<file path="src/rtl/future_pkg.sv">
// Purpose: shared FUTURE cipher types, widths and the lane XOR helper.
// Latency: n/a (types, constants and a combinational function only).
// Backpressure: n/a.
// Contents: FUTURE_BLOCK_W block width, state_t engine states, xor_lane().
package future_pkg;

  localparam int FUTURE_BLOCK_W = 64;

  typedef enum logic [1:0] {
    IDLE,
    RUN,
    DONE
  } state_t;

  // XORs a and b, then moves lane idx (lane_w bits wide, big-endian lane
  // numbering) up to bits [0:lane_w-1]. The caller slices [0 +: lane_w].
  // Operands narrower than the block are left-aligned by the caller.
  function automatic logic [0:FUTURE_BLOCK_W-1] xor_lane(
    input logic [0:FUTURE_BLOCK_W-1] a,
    input logic [0:FUTURE_BLOCK_W-1] b,
    input int unsigned               idx,
    input int unsigned               lane_w
  );
    return (a ^ b) << (idx * lane_w);
  endfunction

endpackage

</file>
<file path="src/rtl/xor_lane_engine.sv">
// Purpose: sequential XOR of operand A with B (or with the last delivered result), LANE_W bits per clock.
// Latency: accept edge + DATA_W/LANE_W edges, then result held in DONE; one block per NLANES+2 cycles.
// Backpressure: result held stable while out_ready=0; in_ready is low whenever a block is in flight.
// Ports: clk/rst (sync, active high); in_valid/in_ready/in_a/in_b/in_chain operand side;
//        out_valid/out_ready/out_c result side; busy high in RUN or DONE.
module xor_lane_engine
  import future_pkg::*;
#(
  parameter int DATA_W = FUTURE_BLOCK_W,
  parameter int LANE_W = 16
) (
  input  logic              clk,
  input  logic              rst,
  input  logic              in_valid,
  output logic              in_ready,
  input  logic [0:DATA_W-1] in_a,
  input  logic [0:DATA_W-1] in_b,
  input  logic              in_chain,
  output logic              out_valid,
  input  logic              out_ready,
  output logic [0:DATA_W-1] out_c,
  output logic              busy
);

  localparam int NLANES = DATA_W / LANE_W;
  localparam int CNT_W  = (NLANES > 1) ? $clog2(NLANES) : 1;
  localparam logic [CNT_W-1:0] LAST_LANE = CNT_W'(NLANES - 1);

  generate
    if (LANE_W < 1 || LANE_W > DATA_W || (DATA_W % LANE_W) != 0 || DATA_W > FUTURE_BLOCK_W) begin : g_bad_params
      $error("xor_lane_engine: LANE_W must divide DATA_W, and DATA_W must not exceed FUTURE_BLOCK_W");
    end
  endgenerate

  state_t state_q, state_d;
  logic [CNT_W-1:0] cnt_q;
  logic [0:DATA_W-1] a_q, b_q, res_q, last_c_q;
  logic [0:FUTURE_BLOCK_W-1] a_ext, b_ext, lane_xor;
  logic last_lane;

  assign last_lane = (cnt_q == LAST_LANE);

  // Operands are left-aligned into the block-wide helper so lane 0 stays at bit 0.
  always_comb begin
    a_ext = '0;
    b_ext = '0;
    a_ext[0 +: DATA_W] = a_q;
    b_ext[0 +: DATA_W] = b_q;
    lane_xor = xor_lane(a_ext, b_ext, 32'(cnt_q), 32'(LANE_W));
  end

  // Outputs decode the registered state only, so there is no
  // combinational path from in_valid or out_ready to the handshake outputs.
  always_comb begin
    state_d   = state_q;
    in_ready  = 1'b0;
    out_valid = 1'b0;
    busy      = 1'b0;
    unique case (state_q)
      IDLE: begin
        in_ready = 1'b1;
        if (in_valid) state_d = RUN;
      end
      RUN: begin
        busy = 1'b1;
        if (last_lane) state_d = DONE;
      end
      DONE: begin
        busy      = 1'b1;
        out_valid = 1'b1;
        if (out_ready) state_d = IDLE;
      end
      default: state_d = IDLE;
    endcase
  end

  assign out_c = res_q;

  always_ff @(posedge clk) begin
    if (rst) begin
      state_q  <= IDLE;
      cnt_q    <= '0;
      a_q      <= '0;
      b_q      <= '0;
      res_q    <= '0;
      last_c_q <= '0;
    end else begin
      state_q <= state_d;
      case (state_q)
        IDLE: begin
          if (in_valid) begin
            a_q   <= in_a;
            b_q   <= in_chain ? last_c_q : in_b;
            cnt_q <= '0;
          end
        end
        RUN: begin
          res_q[int'(cnt_q) * LANE_W +: LANE_W] <= lane_xor[0 +: LANE_W];
          cnt_q <= last_lane ? '0 : cnt_q + CNT_W'(1);
        end
        DONE: begin
          // Only a delivered result becomes the chain operand.
          if (out_ready) last_c_q <= res_q;
        end
        default: ;
      endcase
    end
  end

endmodule

</file>
<file path="config.mk">
export PLATFORM = asap7
export DESIGN_NAME = xor_lane_engine
export DESIGN_NICKNAME = d
export VERILOG_FILES = /design/src/rtl/future_pkg.sv /design/src/rtl/xor_lane_engine.sv
export SDC_FILE = /design/constraint.sdc
export NUM_CORES = 1
export LEC_CHECK = 0
export BUFFER_PORTS_ARGS = -buffer_cell BUFx4_ASAP7_75t_R
export CAP_MARGIN = 5
export CORE_UTILIZATION = 30
export CORNER = BC
export DETAILED_ROUTE_END_ITERATION = 8
export REMOVE_ABC_BUFFERS = 1
export SKIP_CTS_REPAIR_TIMING = 1
export SLEW_MARGIN = 20
export SYNTH_ARGS = -nofsm -noshare
export SYNTH_HDL_FRONTEND = slang
export SYNTH_SLANG_ARGS = --single-unit
</file>
<file path="constraint.sdc">
# times in ps, capacitances in fF
create_clock -name clk -period 535 [get_ports clk]
set_clock_uncertainty 20 [all_clocks]
set_input_delay 0 -clock clk [delete_from_list [all_inputs] [get_ports clk]]
set_output_delay 0 -clock clk [all_outputs]
set_load 5 [all_outputs]
</file>
-- After elaboration in Yosys (flattened, before gate mapping)
Cells that the tools add are included.
- register bits after elaboration: 260
- bits of input ports: 133
- output and inout port bits: 67
- $add $sub $neg: 2
- equal/unequal tests: 6
- shift-type cells: 3
- mux-type cells: 12
- bitwise operators: 2
- reduce and logical (&&, ||, !) cells: 7
- operators by type and width (kind ; count):
    $shift 65x33->64 const A ; 1
    $shiftx 65x33->64 ; 1
    $bwmux 64 ; 1
    $mux 64 ; 1
    $shl 64x6->64 ; 1
    $xor 64x64->64 ; 1
    $neg 32->33 ; 1
    $not 6->32 ; 1
    $mux 2 ; 5
    $ne 2x2->1 const B ; 3
    $pmux 2 s3 ; 1
    $reduce_and 2->1 ; 3
    $eq 2x2->1 const B ; 2
    $pmux 2 s2 ; 1
    $mux 1 ; 3
    $reduce_and 3->1 ; 1
    $add 2x1->2 const B ; 1
    $eq 2x1->1 const B ; 1
    $logic_not 2->1 ; 1
    $reduce_bool 2->1 ; 1
    $reduce_or 2->1 ; 1

-- Depth between registers and ports, before layout
Gate-level depths: netlist of the first run.
- word-level depth: 4
- depth in mapped cells: 7

-- Least setup slack after synthesis of the first run
Ideal clock, no wire load.
- path kind: register to register
- from: register state_q[0]
- to: register res_q (netlist bit out_c[42])
- setup time: 15.2 ps
- data arrival time: 159.6 ps
- path slack: 340.2 ps
- stages on the path, launching flop included: 6
- path buffers: 2
- cell sequence: DFFHQNx1 -> BUFx2 -> OR4x1 -> BUFx2 -> NAND2x1 -> OA211x2
- longest elaborated chain between the ends: 1
- RTL lines (element ; line ; RTL):
    from (decl) ; xor_lane_engine.sv:35 ; state_t state_q, state_d;
    from (signal assigned) ; xor_lane_engine.sv:88 ; state_q <= state_d;
    $eq 2x1->1 ; xor_lane_engine.sv:89 ; case (state_q)
    to (signal, indexed assignment) ; xor_lane_engine.sv:98 ; res_q[int'(cnt_q) * LANE_W +: LANE_W] <= lane_xor[0 +: LANE_W];
    to (decl) ; xor_lane_engine.sv:37 ; logic [0:DATA_W-1] a_q, b_q, res_q, last_c_q;
No other way between the ends.
A chain may end at the register's enable or synchronous reset.

-- Worst setup path in the final report of the first run
- from: register state_q[0]
- to: register b_q (netlist bit b_ext[45])
- longest elaborated chain between the ends: 2
- RTL lines (element ; line ; RTL):
    $logic_not 2->1 ; xor_lane_engine.sv:89 ;
    $reduce_and 2->1 (no source line) ; - ;
    to (signal assigned) ; xor_lane_engine.sv:93 ; b_q <= in_chain ? last_c_q : in_b;
    to (decl) ; xor_lane_engine.sv:37 ;
No other way between the ends.

==> out/summary.txt, run 1 <==
Die Width -> 25.45 um
Unrepaired setup endpoints after global routing -> false
Hold_ws -> -52.99 ps
Synth top area share -> 45.94%
Dominant cells by area after synthesis -> DFFHQNx1, OA211x2, NAND2x1, AOI211x1, XOR2x2
Max stage delay on crit path -> 83 ps
Combinational Power Share -> 17.3%
Worst vdd ir -> 2.718 mV
Failing checks -> negative hold slack
Async SR Flop Fraction -> 0%
Flop pwr share -> 47.2%
Number of port buffers -> 199
Yosys reg bits -> 260
# clock sinks -> 260
CTS buffer count -> 16
First-pass detailed-route iteration total -> 4
Fin. Hold Viols -> 121
Sw Ratio -> 25.45%
Rows -> 86
Root Driver -> BUFx8
Ant diodes -> 0
Leakage -> 0.1362 uW
Top Ports -> 200
Clock transition at path regs -> 18 ps
Cell breakdown of the critical path -> AND3x1 > BUFx3 > OA211x2 > BUFx2 > AOI211x1 > BUFx2
First-pass GRT wire length -> 5.442 mm
Layout fillers -> 2498
Max_cap viols -> 0
Ys flop type -> DFFHQNx1
GR Util All Layers -> 6.546%
Die ar. -> 647.9 um2
HPWL Detailed -> 2.239 mm
Multi-input logic area -> 75.26 um2
Tightest Pin Transition -> 226.2 ps
Drt wl/cell -> 2.129 um
Die H -> 25.45 um
Total grt overflow -> 0
Status -> finished, violations left
CTS Buffer Depth -> 3
Max-slew headroom -> 29.32%
Dominant cell type by area after synthesis -> DFFHQNx1
Worst EP required -> 571 ps
Largest net degree at the start of global routing -> 129
Layout cell share with drive strength beyond 1 -> 53.79%
Worst EP arrival -> 360 ps
Final ANT Viol Nets -> 0
CTS tree -> done
Yosys cell types -> 27
Layout Nets -> 1694
Vias -> 11720
Starting Density -> 30.40%
Tcrit/Tclk final -> 60.62%
Drt drc -> 0
Number of global-route vias before repair -> 10100
Slew Limit Fails -> 0
Setup violations, final -> 0
Most common cell in the netlist -> DFFHQNx1
Area grow syn2layout -> 28.81%
Most frequent cells after synthesis -> DFFHQNx1, NAND2x1, OA211x2
PD cells -> 8092 mW/mm2
Kind of critical path -> flop to flop
Seq/Total Area, Yosys -> 45.94%
Cell Area, Synth -> 165.0 um2
Syn Area/Cell -> 0.1451 um2
Critical path's most frequent cell -> BUFx2
Critical path peak fanout -> 37
RePlAce Congestion -> 0.5346
Hold Path Class -> input pin to flop
Min Tclk post-route -> 324.3 ps
Synth Instances -> 1137
Fin cells -> 1743
TNS Setup -> 0 ps
Total of warnings raised by yosys -> 1
Cells after DPL -> 1422
Routed Wire Length -> 3.711 mm
Startpoint class of the critical path -> flop
H-Tree Depth -> 1
Max Freq -> 3084 MHz
Worst-Skew Late Latency -> 67 ps
Worst path slowest cell -> AND3x1
Clock network power share -> 35.5%
Drt via density -> 6.722
Switching Power -> 437.7 uW
CORE AREA -> 542.9 um2
FF+latch area -> 75.82 um2
Crit path capture type -> flop
Internal -> 1282 uW
Initial DRC count -> 284
power by group through the flow:
| stage | clock [uW] | sequential, uW | combinational, uW |
|---|---|---|---|
| finish | 610 | 812 | 298 |
| global route | 638 | 814 | 312 |
| CTS | 619 | 813 | 247 |
| detailed placement | 0 | 836 | 246 |
| global placement | 0 | 836 | 244 |
| floorplan | 0 | 832 | 187 |
logic make-up (layout without fill, tap and decap cells):
family	count (synthesis)	after routing	share of synthesized area (%)
flops	260	260	45.94
xor+xnor	65	65	6.317
buf+inv	231	665	8.525
simple gates	257	257	13.79
compound gates	324	324	25.43
metal layers:
metal  up-vias  GRT usage (%)  routed length, um
M1        4704              -                  -
M4         122          2.155                316
M5           0          1.560                122
M7           -              0                  0
M6           0              0                  0
M3         537          12.40               1729
M2        6353          15.90               1543
cells in the final DEF (no fill, tap or decap), types with 3 or more instances in the layout:
master / n
AO32x1: 4
AOI211x1: 64
BUFx12: 3
BUFx16f: 18
BUFx2: 291
BUFx3: 5
BUFx4: 199
BUFx6f: 4
BUFx8: 3
DFFHQNx1: 260
INVx1: 131
INVx3: 3
INVx5: 3
NAND2x1: 237
OA211x2: 237
OAI22x1: 16
OR3x1: 6
XNOR2x2: 16
XOR2x2: 49
critical path: cells and delay by family, from the launching register on:
| family | cells | cell delay [ps] |
|---|---|---|
| buffers and inverters | 3 | 84 |
| AND/OR/NAND/NOR | 1 | 83 |
| flip-flops | 1 | 67 |
| AO/OA/AOI/OAI | 2 | 49 |
metrics by stage:
stage	hold WS (ps)	instance area (um2)	worst slack [ps]	util [%]	power, uW
floorplan	-25.27	156.9	79.97	-	1020
global placement	6.483	183.4	212.8	33.78	1080
detailed placement	6.829	184.0	235.4	33.90	1081
CTS	-67.56	190.7	231.2	35.13	1678
global route	-54.35	212.6	191.2	39.15	1764
finish	-52.99	212.6	210.7	39.15	1720
area by class of cell:
type                            count  area share (%)
Tap cell                          172           2.359
Clock buffer                       22           2.798
Sequential cell                   260           35.67
Clock inverter                      6          0.3429
Timing Repair Buffer              503           20.62
Inverter                          134           2.812
Multi-Input combinational cell    646           35.40
state kept, by name (all words and copies together) (netlist names):
name / cells
cnt_q: 2
state_q: 2
last_c_q: 64
b_ext: 64
a_ext: 64
out_c: 64
final timing paths:
path,startpoint,end,slack (ps),cells past startpoint
setup / recovery,state_q[0]$_SDFFE_PP0P_,b_ext[45]$_SDFFE_PP0P_,211,6
hold / removal,in_b[61],b_ext[61]$_SDFFE_PP0P_,-53,4
setup reg to reg,state_q[0]$_SDFFE_PP0P_,b_ext[45]$_SDFFE_PP0P_,211,6
hold reg to reg,out_c[63]$_SDFFE_PP0P_,out_c[63]$_SDFFE_PP0P_,20,1
Note: power is estimated with default switching activity, not from simulation.
==> run 2: changes to the inputs <==
==> constraint.sdc (replaced) <==
# times in ps, capacitances in fF
create_clock -name clk -period 280 [get_ports clk]
set_clock_uncertainty 20 [all_clocks]
set_input_delay 0 -clock clk [delete_from_list [all_inputs] [get_ports clk]]
set_output_delay 0 -clock clk [all_outputs]
set_load 5 [all_outputs]
==> out/summary.txt, run 2 (synthesized netlist as in run 1, its figures left out) <==
Commonest non-fill, non-tap cell in the layout -> BUFx2
Startpoint class of the critical path -> flop
Layout fillers -> 2479 (-0.76%)
GR Util All Layers -> 6.560% (+0.014 points)
Area grow syn2layout -> 29.92%
Die ar. -> 647.9 um2 (unchanged)
Length of routed wiring on M2 -> 1.623 mm (+5.2%)
Worst-Skew Late Latency -> 64 ps (-3 ps)
H-Tree Depth -> 1 (unchanged)
Tcrit/Tclk final -> 90.17% (+30 points)
Rows -> 86 (unchanged)
CTS tree -> done
Tightest Pin Transition -> 143.1 ps (-83.06 ps)
HPWL Detailed -> 2.426 mm (+8.3%)
Total grt overflow -> 0 (unchanged)
Critical path startpoint -> state_q[0]$_SDFFE_PP0P_
Leakage -> 0.1378 uW (+1.2%)
Max_cap viols -> 0 (unchanged)
Vias -> 11860 (+1.2%)
Hold_ws -> -50.01 ps (+2.982 ps)
Worst EP required -> 314 ps (-257 ps)
Clock transition at path regs -> 16 ps (-2 ps)
Slew Limit Fails -> 0 (unchanged)
RR Endpoint -> a_ext[47]$_SDFFE_PP0P_
Worst vdd ir -> 5.103 mV (+88%)
Worst path slowest cell -> DFFHQNx1
Critical path peak fanout -> 36 (-2.7%)
Die Width -> 25.45 um (unchanged)
Top Ports -> 200 (unchanged)
Largest net degree at the start of global routing -> 43 (-67%)
Total power -> 3269 uW (+90%)
# clock sinks -> 260 (unchanged)
Commonest non-fill, non-tap cells in the layout -> BUFx2, DFFHQNx1, NAND2x1, OA211x2, BUFx4
Worst EP arrival -> 287 ps (-74 ps)
First-pass GRT wire length -> 5.468 mm (+0.48%)
Reg-to-Reg Start -> state_q[0]$_SDFFE_PP0P_
R2R setup slack -> 28 ps (-183 ps)
Failing checks -> negative hold slack
CORE AREA -> 542.9 um2 (unchanged)
Drt drc -> 0 (unchanged)
Critical path's most frequent cell -> BUFx6f
Layout cell share with drive strength beyond 1 -> 54.57% (+0.78 points)
Starting Density -> 30.40% (unchanged)
First-pass detailed-route iteration total -> 4 (unchanged)
RePlAce Congestion -> 0.5299 (-0.88%)
Crit path capture type -> flop
Setup violations, final -> 0 (unchanged)
Kind of critical path -> flop to flop
Max stage delay on crit path -> 69 ps (-15 ps)
Drt wl/cell -> 2.125 um (-0.17%)
Min Tclk post-route -> 252.5 ps (-71.83 ps)
Number of global-route vias before repair -> 9917 (-1.8%)
Layout Nets -> 1723 (+1.7%)
Crit path capture -> a_ext[47]$_SDFFE_PP0P_
Ant diodes -> 0 (unchanged)
CTS buffer count -> 15 (-1)
Max Freq -> 3961 MHz (+28%)
Initial DRC count -> 258 (-9.2%)
Unrepaired setup endpoints after global routing -> false
Die H -> 25.45 um (unchanged)
Detail Route M4 WL -> 277 um (-12%)
TNS Setup -> 0 ps (unchanged)
Cell breakdown of the critical path -> AND2x4 > NAND2x2 > BUFx6f > BUFx6f > NAND2x1 > OA211x2 > BUFx2
Number of port buffers -> 199 (unchanged)
Drt via density -> 6.701 (-0.32%)
CTS Buffer Depth -> 3 (unchanged)
Max-slew headroom -> 55.28% (+26 points)
Hold Path Class -> input pin to flop
Routed Wire Length -> 3.762 mm (+1.4%)
Fin. Hold Viols -> 123 (+1.7%)
Root Driver -> BUFx8
PD cells -> 15250 mW/mm2 (+88%)
Final ANT Viol Nets -> 0 (unchanged)
Status -> finished, violations left
M3 wire length -> 1.734 mm (+0.29%)
R2R depth -> 7 (+1)
run 2: cell types whose count changed in the layout (fill, tap and decap cells not counted), sizes merged:
cell	before	now
BUF	525	555
INV	140	137
run 2: worst min-delay path by stage:
stage / endpoint / depth (start not counted) / from
4_1_cts: a_ext[1]$_SDFFE_PP0P_ / 2 / in_a[1]
3_3_place_gp: state_q[1]$_SDFFE_PP0P_ / 3 / out_ready
2_1_floorplan: state_q[1]$_SDFFE_PP0P_ / 1 / rst
5_1_grt: b_ext[45]$_SDFFE_PP0P_ / 4 / in_b[45]
3_5_place_dp: a_ext[25]$_SDFFE_PP0P_ / 2 / in_a[25]
6_report: b_ext[61]$_SDFFE_PP0P_ / 4 / in_b[61]
run 2: cell type report:
type / count / area, um2 / share of cell area [%]
timing repair buffer: 533 / 45.82 / 21.37
tap: 172 / 5.016 / 2.339
sequential: 260 / 75.82 / 35.36
multi-input combinational: 646 / 75.26 / 35.10
clock inverter: 3 / 0.2916 / 0.1360
inverter: 134 / 5.978 / 2.788
clock buffer: 22 / 6.226 / 2.904
run 2: stage by stage:
stage,utilization [%],setup WS [ps],cells,area (um2)
after floorplan,-,-175.0,1040,156.9
after global placement,34.29,54.69,1447,186.2
after detailed placement,34.29,52.33,1447,186.2
after CTS,35.49,54.75,1472,192.7
after global routing,39.49,21.81,1770,214.4
final,39.49,27.53,1770,214.4
run 2: where the power goes:
group	switching, uW	internal [uW]
combinational	225	345
clock	513	635
sequential	62.8	1490
run 2: metal layers:
| layer | GRT usage [%] | vias up | share of wire (%) |
|---|---|---|---|
| M7 | 0 | - | 0 |
| M6 | 0 | 0 | 0 |
| M5 | 1.335 | 0 | 3.3 |
| M4 | 1.946 | 119 | 7.4 |
| M3 | 12.31 | 510 | 46 |
| M2 | 16.45 | 6471 | 43 |
| M1 | - | 4760 | - |
run 2: critical path: cells and delay by family (launching register included):
family | cells | cell delay, ps
AND/OR/NAND/NOR | 3 | 49
buffers and inverters | 3 | 55
flip-flops | 1 | 69
AO/OA/AOI/OAI | 1 | 21
==> run 3: changes to the inputs <==
--- a/config.mk
+++ b/config.mk
@@ -7,9 +7,10 @@
 export LEC_CHECK = 0
 export BUFFER_PORTS_ARGS = -buffer_cell BUFx4_ASAP7_75t_R
 export CAP_MARGIN = 5
-export CORE_UTILIZATION = 30
+export CORE_UTILIZATION = 52
 export CORNER = BC
 export DETAILED_ROUTE_END_ITERATION = 8
+export PLACE_DENSITY = 0.78
 export REMOVE_ABC_BUFFERS = 1
 export SKIP_CTS_REPAIR_TIMING = 1
 export SLEW_MARGIN = 20
==> out/summary.txt, run 3 (synthesized netlist as in run 1, its figures left out) <==
Status -> finished, violations left
Failing checks -> negative hold slack
FF+latch area -> 75.82 um2 (unchanged)
CORE AREA -> 311.8 um2 (-43%)
Fin. Hold Viols -> 168 (+37%)
Largest net degree at the start of global routing -> 100 (+130%)
First-pass GRT wire length -> 4.976 mm (-9.0%)
Critical path startpoint -> state_q[0]$_SDFFE_PP0P_
Unrepaired setup endpoints after global routing -> false
Commonest non-fill, non-tap cell in the layout -> BUFx2
RR Endpoint -> b_ext[14]$_SDFFE_PP0P_
Die ar. -> 392.6 um2 (-39%)
CTS tree -> done
Top Ports -> 200 (unchanged)
Starting Density -> 52.93% (+23 points)
Switching Power -> 776.3 uW (-3.0%)
Fin worst setup slack -> 8.624 ps (-18.91 ps)
Setup violations, final -> 0 (unchanged)
Combinational Power Share -> 17.6% (+0.2 points)
Leakage -> 0.1357 uW (-1.5%)
Clock network power share -> 33.8% (-1.3 points)
RePlAce Congestion -> 0.5395 (+1.8%)
Tcrit/Tclk final -> 96.92% (+6.8 points)
Crit path capture type -> flop
PD cells -> 15140 mW/mm2 (-0.71%)
Layout fillers -> 1359 (-45%)
Drt drc -> 0 (unchanged)
Hold_sp -> in_b[26]
Drt via density -> 7.009 (+4.6%)
Die H -> 19.81 um (-22%)
Initial DRC count -> 327 (+27%)
Commonest non-fill, non-tap cells in the layout -> BUFx2, DFFHQNx1, NAND2x1, OA211x2, BUFx4
Number of global-route vias before repair -> 10000 (+0.84%)
Die Width -> 19.81 um (-22%)
Hold_ws -> -60.48 ps (-10.47 ps)
Max_cap viols -> 0 (unchanged)
Max Freq -> 3685 MHz (-7.0%)
Internal -> 2428 uW (-1.6%)
Multi-input logic area -> 75.26 um2 (unchanged)
Sw Ratio -> 24.23% (-0.26 points)
Worst-Skew Late Latency -> 74 ps (+10 ps)
Reg-to-Reg Start -> state_q[0]$_SDFFE_PP0P_
Number of port buffers -> 199 (unchanged)
Design Area, Final -> 211.7 um2 (-1.3%)
GR Util All Layers -> 9.611% (+3.1 points)
Layout Nets -> 1712 (-0.64%)
Crit path capture -> b_ext[14]$_SDFFE_PP0P_
First-pass detailed-route iteration total -> 4 (unchanged)
Worst vdd ir -> 5.025 mV (-1.5%)
Area grow syn2layout -> 28.26%
Worst EP arrival -> 320 ps (+33 ps)
Flop pwr share -> 48.5% (+1.1 points)
Worst EP required -> 328 ps (+14 ps)
Fin cells -> 1723 (-2.7%)
Cells after DPL -> 1389 (-4.0%)
R2R setup slack -> 9 ps (-19 ps)
Fin util -> 67.89% (+28 points)
Min Tclk post-route -> 271.4 ps (+18.91 ps)
Rows -> 65 (-24%)
Ant diodes -> 0 (unchanged)
Slew Limit Fails -> 0 (unchanged)
Clock transition at path regs -> 13 ps (-3 ps)
Root Driver -> BUFx4
R2R depth -> 5 (-2)
H-Tree Depth -> 1 (unchanged)
CTS Buffer Depth -> 3 (unchanged)
Final ANT Viol Nets -> 0 (unchanged)
Max-slew headroom -> 48.18% (-7.1 points)
# clock sinks -> 260 (unchanged)
Total grt overflow -> 0 (unchanged)
Startpoint class of the critical path -> flop
Vias -> 12080 (+1.8%)
Drt wl/cell -> 2.029 um (-4.5%)
Hold Path Class -> input pin to flop
CTS buffer count -> 29 (+14)
Kind of critical path -> flop to flop
Post-DP Area -> 183.9 um2 (-1.2%)
Routed Wire Length -> 3.496 mm (-7.1%)
Layout cell share with drive strength beyond 1 -> 54.43% (-0.14 points)
Tightest Pin Transition -> 165.8 ps (+22.71 ps)
HPWL Detailed -> 2.006 mm (-17%)
Critical path peak fanout -> 99 (+180%)
Setup WS pre-CTS -> 54.40 ps (+2.065 ps)
## run 3: cell count changes in the layout (fill, tap and decap cells not counted), sizes merged
cell | before | now
INV | 137 | 135
BUF | 555 | 552
## run 3: how the worst min path moves through the flow
stage | slack (ps) | cells past startpoint | end
2_1_floorplan | -25 | 1 | state_q[1]$_SDFFE_PP0P_
3_3_place_gp | 2 | 2 | state_q[1]$_SDFFE_PP0P_
3_5_place_dp | 2 | 2 | state_q[1]$_SDFFE_PP0P_
4_1_cts | -77 | 2 | state_q[1]$_SDFFE_PP0P_
5_1_grt | -64 | 4 | b_ext[41]$_SDFFE_PP0P_
6_report | -60 | 4 | b_ext[26]$_SDFFE_PP0P_
## run 3: final cells by class
class	instances	share of cell area, %
well taps	130	1.791
clock inverters	1	0.03444
repair buffers	508	20.84
multi-input cells	646	35.56
inverters	134	2.817
clock buffers	44	3.141
flip-flops and latches	260	35.82
## run 3: worst max-delay path: stages, from the launching register on
cell and delay (ps):
DFFHQNx1 66, AND2x4 27, NAND2x2 13, BUFx24 27
AOI211x1 35, BUFx2 22
## run 3: metrics by stage
stage | setup TNS [ps] | power, uW | hold slack, ps
final | 0 | 3205 | -60.48
after global routing | 0 | 3278 | -63.69
after CTS | 0 | 3106 | -77.17
after detailed placement | 0 | 2057 | 2.087
after global placement | 0 | 2053 | 2.173
after floorplan | -31244 | 1948 | -25.27
## run 3: power by group through the flow
stage	Combinational [uW]	Sequential, uW	Clock, uW
2_1_floorplan	358	1590	0
3_3_place_gp	457	1600	0
3_5_place_dp	460	1600	0
4_1_cts	462	1560	1090
5_1_grt	587	1560	1130
6_report	565	1560	1080
## run 3: metal layers
layer	up-vias	track usage, %	routed length [um]	share of wire (%)
M1	4744	-	-	-
M2	6444	24.19	1335	38
M3	736	17.97	1670	48
M4	151	2.642	361	10
M5	2	2.329	128	3.7
M6	0	0	0	0
M7	-	0	0	0
